File: config.mk
export PLATFORM = asap7
export DESIGN_NAME = ex_mem_reg
export DESIGN_NICKNAME = d
export VERILOG_FILES = /design/src/rtl/ex_mem_reg.sv
export SDC_FILE = /design/constraint.sdc
export NUM_CORES = 1
export LEC_CHECK = 0
export BUFFER_PORTS_ARGS = -buffer_cell BUFx3_ASAP7_75t_R
export CORE_ASPECT_RATIO = 1.25
export CORE_MARGIN = 1
export CORE_UTILIZATION = 30
export CORNER = WC
export CTS_BUF_LIST = BUFx4_ASAP7_75t_R BUFx8_ASAP7_75t_R
export DETAILED_ROUTE_END_ITERATION = 10
export PLACE_DENSITY = 0.51
export RECOVER_POWER = 50
export SKIP_LAST_GASP = 1
export SLEW_MARGIN = 20
export SYNTH_ARGS = -nofsm -noshare
export SYNTH_HDL_FRONTEND = slang
export SYNTH_SLANG_ARGS = --single-unit
File: constraint.sdc
# times in ps, capacitances in fF
create_clock -name clk -period 290 [get_ports clk]
set_input_delay 58 -clock clk [delete_from_list [all_inputs] [get_ports clk]]
set_output_delay 58 -clock clk [all_outputs]
set_load 1 [all_outputs]
File: src/rtl/ex_mem_reg.sv
// ex_mem_reg: EX/MEM pipeline register (in: clk, rst, stall, flush, ex_*, hilo_i, cnt_i; out: mem_*, hilo_o, cnt_o fed back to EX)
module ex_mem_reg #(
  parameter int DATA_W = 32,
  parameter int ADDR_W = 5,
  parameter int CNT_W  = 2
) (
  input  logic                clk,
  input  logic                rst,
  input  logic [5:0]          stall,
  input  logic                flush,
  input  logic [ADDR_W-1:0]   ex_wd,
  input  logic                ex_wreg,
  input  logic [DATA_W-1:0]   ex_wdata,
  input  logic [DATA_W-1:0]   ex_hi,
  input  logic [DATA_W-1:0]   ex_lo,
  input  logic                ex_whilo,
  input  logic [2*DATA_W-1:0] hilo_i,
  input  logic [CNT_W-1:0]    cnt_i,
  output logic [ADDR_W-1:0]   mem_wd,
  output logic                mem_wreg,
  output logic [DATA_W-1:0]   mem_wdata,
  output logic [DATA_W-1:0]   mem_hi,
  output logic [DATA_W-1:0]   mem_lo,
  output logic                mem_whilo,
  output logic [2*DATA_W-1:0] hilo_o,
  output logic [CNT_W-1:0]    cnt_o
);
  logic [ADDR_W-1:0]   mem_wd_q, mem_wd_d;
  logic                mem_wreg_q, mem_wreg_d;
  logic [DATA_W-1:0]   mem_wdata_q, mem_wdata_d;
  logic [DATA_W-1:0]   mem_hi_q, mem_hi_d;
  logic [DATA_W-1:0]   mem_lo_q, mem_lo_d;
  logic                mem_whilo_q, mem_whilo_d;
  logic [2*DATA_W-1:0] hilo_q, hilo_d;
  logic [CNT_W-1:0]    cnt_q, cnt_d;
  logic                clr, hold, mem_clr, acc_clr;
  always_comb begin
    clr         = rst | flush;
    hold        = stall[3] & stall[4];
    mem_clr     = clr | (stall[3] & ~stall[4]);
    acc_clr     = clr | ~stall[3];
    mem_wd_d    = mem_clr ? '0 : hold ? mem_wd_q    : ex_wd;
    mem_wreg_d  = mem_clr ? '0 : hold ? mem_wreg_q  : ex_wreg;
    mem_wdata_d = mem_clr ? '0 : hold ? mem_wdata_q : ex_wdata;
    mem_hi_d    = mem_clr ? '0 : hold ? mem_hi_q    : ex_hi;
    mem_lo_d    = mem_clr ? '0 : hold ? mem_lo_q    : ex_lo;
    mem_whilo_d = mem_clr ? '0 : hold ? mem_whilo_q : ex_whilo;
    hilo_d      = acc_clr ? '0 : hold ? hilo_q      : hilo_i;
    cnt_d       = acc_clr ? '0 : hold ? cnt_q       : cnt_i;
  end
  always_ff @(posedge clk) begin
    mem_wd_q    <= mem_wd_d;
    mem_wreg_q  <= mem_wreg_d;
    mem_wdata_q <= mem_wdata_d;
    mem_hi_q    <= mem_hi_d;
    mem_lo_q    <= mem_lo_d;
    mem_whilo_q <= mem_whilo_d;
    hilo_q      <= hilo_d;
    cnt_q       <= cnt_d;
  end
  assign mem_wd    = mem_wd_q;
  assign mem_wreg  = mem_wreg_q;
  assign mem_wdata = mem_wdata_q;
  assign mem_hi    = mem_hi_q;
  assign mem_lo    = mem_lo_q;
  assign mem_whilo = mem_whilo_q;
  assign hilo_o    = hilo_q;
  assign cnt_o     = cnt_q;
endmodule

==> impl_metrics.csv, run 1 <==
group,metric,value,unit
route,ant_nets,0,
route,m4_wirelength,477,µm
power_and_ir_drop,p_per_area,7410,nW/µm²
global_routing,grt_pass1_wl,4.37,mm
route,vias,8895,
synth,async_flop_share,0,%
synth,synth.top_cell.area_share,43.7,%
synth,yosysMostFrequentCell,"INVx1",
floorplanning,die_w,19.3,µm
clocking,cts_sinks,169,
critical_path,cp-end-kind,"output port",
sta,finalCritPeriodShare,99.3,%
sta,setup_violations,0,
floorplanning,core-area,373,µm²
sta,slew_headroom,28.6,%
route,m2_length,1.17,mm
sta,tightest_slew,228,ps
layout,drive_gt1_share,62.6,%
synth,yosysWarnings,1,
synth,ys_seq_area_share,43.7,%
synth,syn_area,113,µm²
synth,yosysTopAreaCell,"DFFHQNx1",
critical_path,crit_arrival,230,ps
route,route.m3.wl,1.21,mm
layout,layout.nets,1520,
clocking,cts_inserted_buffers,17,
clocking,clock_latency,93,ps
placed_design,post-place-ws,3.23,ps
worst_hold_path,holdPathStages,2,
clocking,htree_levels,4,
placed_design,place_inst,1318,
clocking,cts_root_buf,"BUFx8",
floorplanning,rows,80,
sta,fin_crit,288,ps
synth,synthTopCellsByCount,"INVx1, DFFHQNx1, AND2x2, AND3x1, OA21x2",
critical_path,crit_type,"register to output port",
sta,fmax,3470,MHz
layout,layout.cells.non_filler,1514,
global_routing,grt_use_total,7.68,%
synth,yosysUniqueCellTypes,13,
synth,ys.flop_type,"DFFHQNx1",
critical_path,required,232,ps
global_routing,grt_pass1_vias,7985,
worst_hold_path,hold_path.class,"primary input to register",
floorplanning,dieArea,458,µm²
sta,hold_violations,0,
power_and_ir_drop,power.total,1.14,mW
critical_path,worstPathMaxFanout,2,
clocking,clk_path_buf_depth,2,
layout,post-route-util,41.2,%
global_routing,grt_max_degree,55,
run_status,status,"complete, no violations",
route,viasPerCell,5.88,
power_and_ir_drop,ir_drop,2.63,mV
clocking,clkTransAtPathRegs,27,ps
sta,slew_viol_final,0,
route,drcViolationCount,0,
synth,syn_area_per_cell,0.123,µm²
clocking,cts_tree,"built",
placed_design,place.gp.congestion,0.546,
synth,synthCells,914,
sta,finClkSkew,0,ps
synth,syn_nets,1092,
synth,ys_seq_elements,169,
placed_design,port_buffers,342,
floorplanning,chipHeight,23.7,µm
critical_path,r2r_cells,5,
placed_design,hpwlAfterDp,2.14,mm
power_and_ir_drop,leakagePower,2410,nW
floorplanning,io_pins,347,
global_routing,grt_overflow,0,
sta,fin_ws,2.17,ps
route,wirelength,3.00,mm
route,avgRoutedWirePerCell,1.98,µm
layout,post-route-cell-area,154,µm²
layout,syn_to_final_growth,36.1,%
floorplanning,start_util,30.2,%
synth,synth.area.top_cells,"DFFHQNx1, OA21x2, AND2x2",
route,drt-initial-drc-count,124,
sta,rsz0062_at_grt,"true",
placed_design,placed_area,138,µm²
critical_path,worstSetupStartpointType,"register",
route,drt_first_pass_iters,4,
flow_run,drv_cap,0,
layout,diodes,0,
[logic make-up after synthesis]
kind of cell	share of synthesized area [%]
buf+inv	18.9
flops	43.7
compound gates	16.1
simple gates	21.3
[power by group]
group / internal, mW / switching (mW) / leakage (nW)
combinational: 0.107 / 0.0703 / 1890
clock: 0.179 / 0.213 / 77.3
sequential: 0.561 / 0.00533 / 439
[area by class of cell]
cell class | instances | area [µm²]
clock buffer | 18 | 3.08
clock inverter | 13 | 1.40
fill | 1986 | 220
inverter | 170 | 7.49
multi-input combinational | 443 | 42.2
sequential | 169 | 49.3
tap | 160 | 4.67
timing repair buffer | 541 | 45.6
[layer usage]
layer  vias up  track usage, %
M1        3644               -
M2        4561            16.7
M3         543            12.9
M4         143            6.19
M5           4            2.71
M6           0               0
M7           -               0
[flip-flops by register name, summed over array words and instances (netlist names)]
register	flops
mem_whilo	1
mem_hi	32
hilo_o	64
cnt_o	2
mem_wdata	32
mem_wreg	1
mem_wd	5
mem_lo	32
[path summary, 6_finish.rpt]
path	start	slack (ps)	to
worst max-delay path	hilo_o[16]	2	hilo_o[16]
worst min-delay path	hilo_i[20]	10	hilo_o[20]
worst max register to register	mem_hi[15]	55	mem_hi[15]
worst min register to register	mem_lo[4]	122	mem_lo[4]
[stage by stage]
| step | hold slack [ps] | setup TNS, ps |
|---|---|---|
| finish | 9.86 | 0 |
| floorplan | 103 | 0 |
| CTS | 3.96 | -31.2 |
| global placement | 112 | 0 |
| global route | 0.217 | -1012 |
| detailed placement | 112 | 0 |
[layout by cell type, fill, tap and decap left out, types with 18 or more instances in the layout]
cell type	n
INVx1	168
AND3x1	103
BUFx2	177
AND2x2	104
DFFHQNx1	169
OA21x2	103
NAND2x1	66
BUFx3	349
BUFx8	18
OA211x2	66
[critical path: stages, from the launching register on]
cell and delay [ps]:
DFFHQNx1 88, INVx1 20, BUFx3 27
[timing repair]
item                                    4_1_cts  5_1_grt
setup buffers                                58      103
gates resized for setup                       0        1
endpoints found under the hold margin         0        4
endpoints found under the setup margin       71      169
hold buffers                                  0        4
pin swaps                                     0        0
(Power assumes the default switching activity.)
==> run 2: changes to the inputs <==
- CORE_ASPECT_RATIO: 1.25 -> 0.7
==> impl_metrics.csv, run 2 (synthesized netlist as in run 1, its figures left out) <==
group,metric,value,unit
run_status,status,"complete, no violations",
power_and_ir_drop,pwr-share-clk,34.6,%
power_and_ir_drop,power_frac_comb,15.8,%
route,wirelength,3.07,mm
power_and_ir_drop,p_per_area,7510,nW/µm²
clocking,clkTransAtPathRegs,29,ps
route,drt_first_pass_iters,4,
route,viasPerCell,6.08,
sta,setup_tns,0,ps
critical_path,worstPathMaxFanout,2,
power_and_ir_drop,ir_drop,3.06,mV
critical_path,cp-startpoint,"hilo_o[36]",
power_and_ir_drop,leakagePower,2400,nW
layout,mostFrequentLayoutCell,"BUFx3",
critical_path,ff2ff_setup_slack,69,ps
critical_path,crit_type,"register to output port",
placed_design,place.gp.congestion,0.556,
critical_path,crit_arrival,231,ps
power_and_ir_drop,p_sw_share,25.6,%
critical_path,rr_endpoint,"hilo_o[53]",
route,drt-initial-drc-count,175,
layout,drive_gt1_share,62.3,%
layout,layout.nets,1510,
sta,slew_viol_final,0,
clocking,cts_sinks,169,
layout,largest_reg_flops,64,
floorplanning,io_pins,347,
sta,fmax,3460,MHz
sta,finalCritPeriodShare,99.6,%
sta,slew_headroom,28.3,%
placed_design,place_inst,1282,
critical_path,endpoint,"hilo_o[36]",
sta,finClkSkew,0,ps
clocking,clock_latency,91,ps
layout,mostFrequentLayoutCells,"BUFx3, DFFHQNx1, INVx1",
global_routing,grt_pass1_vias,7939,
clocking,htree_levels,4,
power_and_ir_drop,seq_power_share,49.6,%
route,avgRoutedWirePerCell,2.10,µm
clocking,cts_inserted_buffers,17,
global_routing,grt_pass1_wl,4.38,mm
floorplanning,die_w,25.2,µm
placed_design,hpwlAfterDp,2.24,mm
route,vias,8900,
global_routing,grt_max_degree,40,
floorplanning,dieArea,459,µm²
global_routing,grt_overflow,0,
flow_run,drv_cap,0,
critical_path,r2r_cells,4,
layout,syn_to_final_growth,34.8,%
clocking,hold_buffers,0,
sta,tightest_slew,229,ps
floorplanning,core-area,368,µm²
critical_path,required,232,ps
route,ant_nets,0,
global_routing,grt_use_total,7.69,%
worst_hold_path,min_from,"hilo_i[13]",
clocking,cts_root_buf,"BUFx8",
sta,rsz0062_at_grt,"true",
layout,post-route-util,41.3,%
sta,hold_violations,0,
layout,diodes,0,
floorplanning,chipHeight,18.2,µm
placed_design,port_buffers,342,
critical_path,worstSetupStartpointType,"register",
route,drcViolationCount,0,
floorplanning,rows,59,
critical_path,cp-end-kind,"output port",
sta,fin_crit,289,ps
clocking,cts_tree,"built",
clocking,clk_path_buf_depth,2,
floorplanning,start_util,30.7,%
power_and_ir_drop,p_sw,0.292,mW
sta,setup_violations,0,
layout,layout.cells.non_filler,1463,
critical_path,timing.rr.start,"hilo_o[53]",
worst_hold_path,hold_path.class,"primary input to register",
power_and_ir_drop,p_int,0.847,mW
==> run 2: how the worst min path moves through the flow <==
stage / slack, ps / to / cells after the start
3_5_place_dp: 112 / hilo_o[47] / 2
5_1_grt: 0.2 / hilo_o[42] / 2
2_1_floorplan: 103 / mem_hi[31] / 2
6_report: 10 / hilo_o[13] / 2
3_3_place_gp: 112 / hilo_o[37] / 2
4_1_cts: 5 / hilo_o[18] / 2
==> run 2: power by group through the flow <==
stage	Combinational (mW)	Clock (mW)	Sequential, mW
finish	0.180	0.395	0.566
global route	0.190	0.422	0.567
CTS	0.174	0.403	0.567
detailed placement	0.169	0	0.587
global placement	0.169	0	0.587
floorplan	0.103	0	0.586
==> run 2: metrics by stage <==
stage                     cell area [µm²]  worst slack, ps  total power, mW  hold WS, ps
after floorplan                       113             28.4            0.689          103
after global placement                137            -4.01            0.755          112
after detailed placement              137            -5.70            0.756          112
after CTS                             145            -7.11             1.14         4.54
after global routing                  152            -13.9             1.18        0.166
final                                 152             1.16             1.14         9.50
==> run 2: layout make-up <==
class                      instances  area [µm²]
fill                            1908         216
tap                              118        3.44
multi-input combinational        443        42.2
sequential                       169        49.3
clock buffer                      18        3.08
inverter                         170        7.49
timing repair buffer             531        45.3
clock inverter                    14        1.41
==> run 2: timing repair <==
item,in CTS,in global routing
setup buffers,47,102
hold endpoints to repair,0,0
endpoints found under the setup margin,59,162
gates resized for setup,0,1
==> run 2: worst max-delay path, cell delays in order (launching register included) <==
cell      delay, ps
DFFHQNx1         87
INVx1            22
BUFx3            28
==> run 2: per-layer routing <==
metal,wire [µm],part of all wire (%),GRT usage (%)
M2,1190,39,16.5
M3,1210,39,12.5
M4,413,13,5.81
M5,254,8.3,3.62
M6,0,0,0
M7,0,0,0
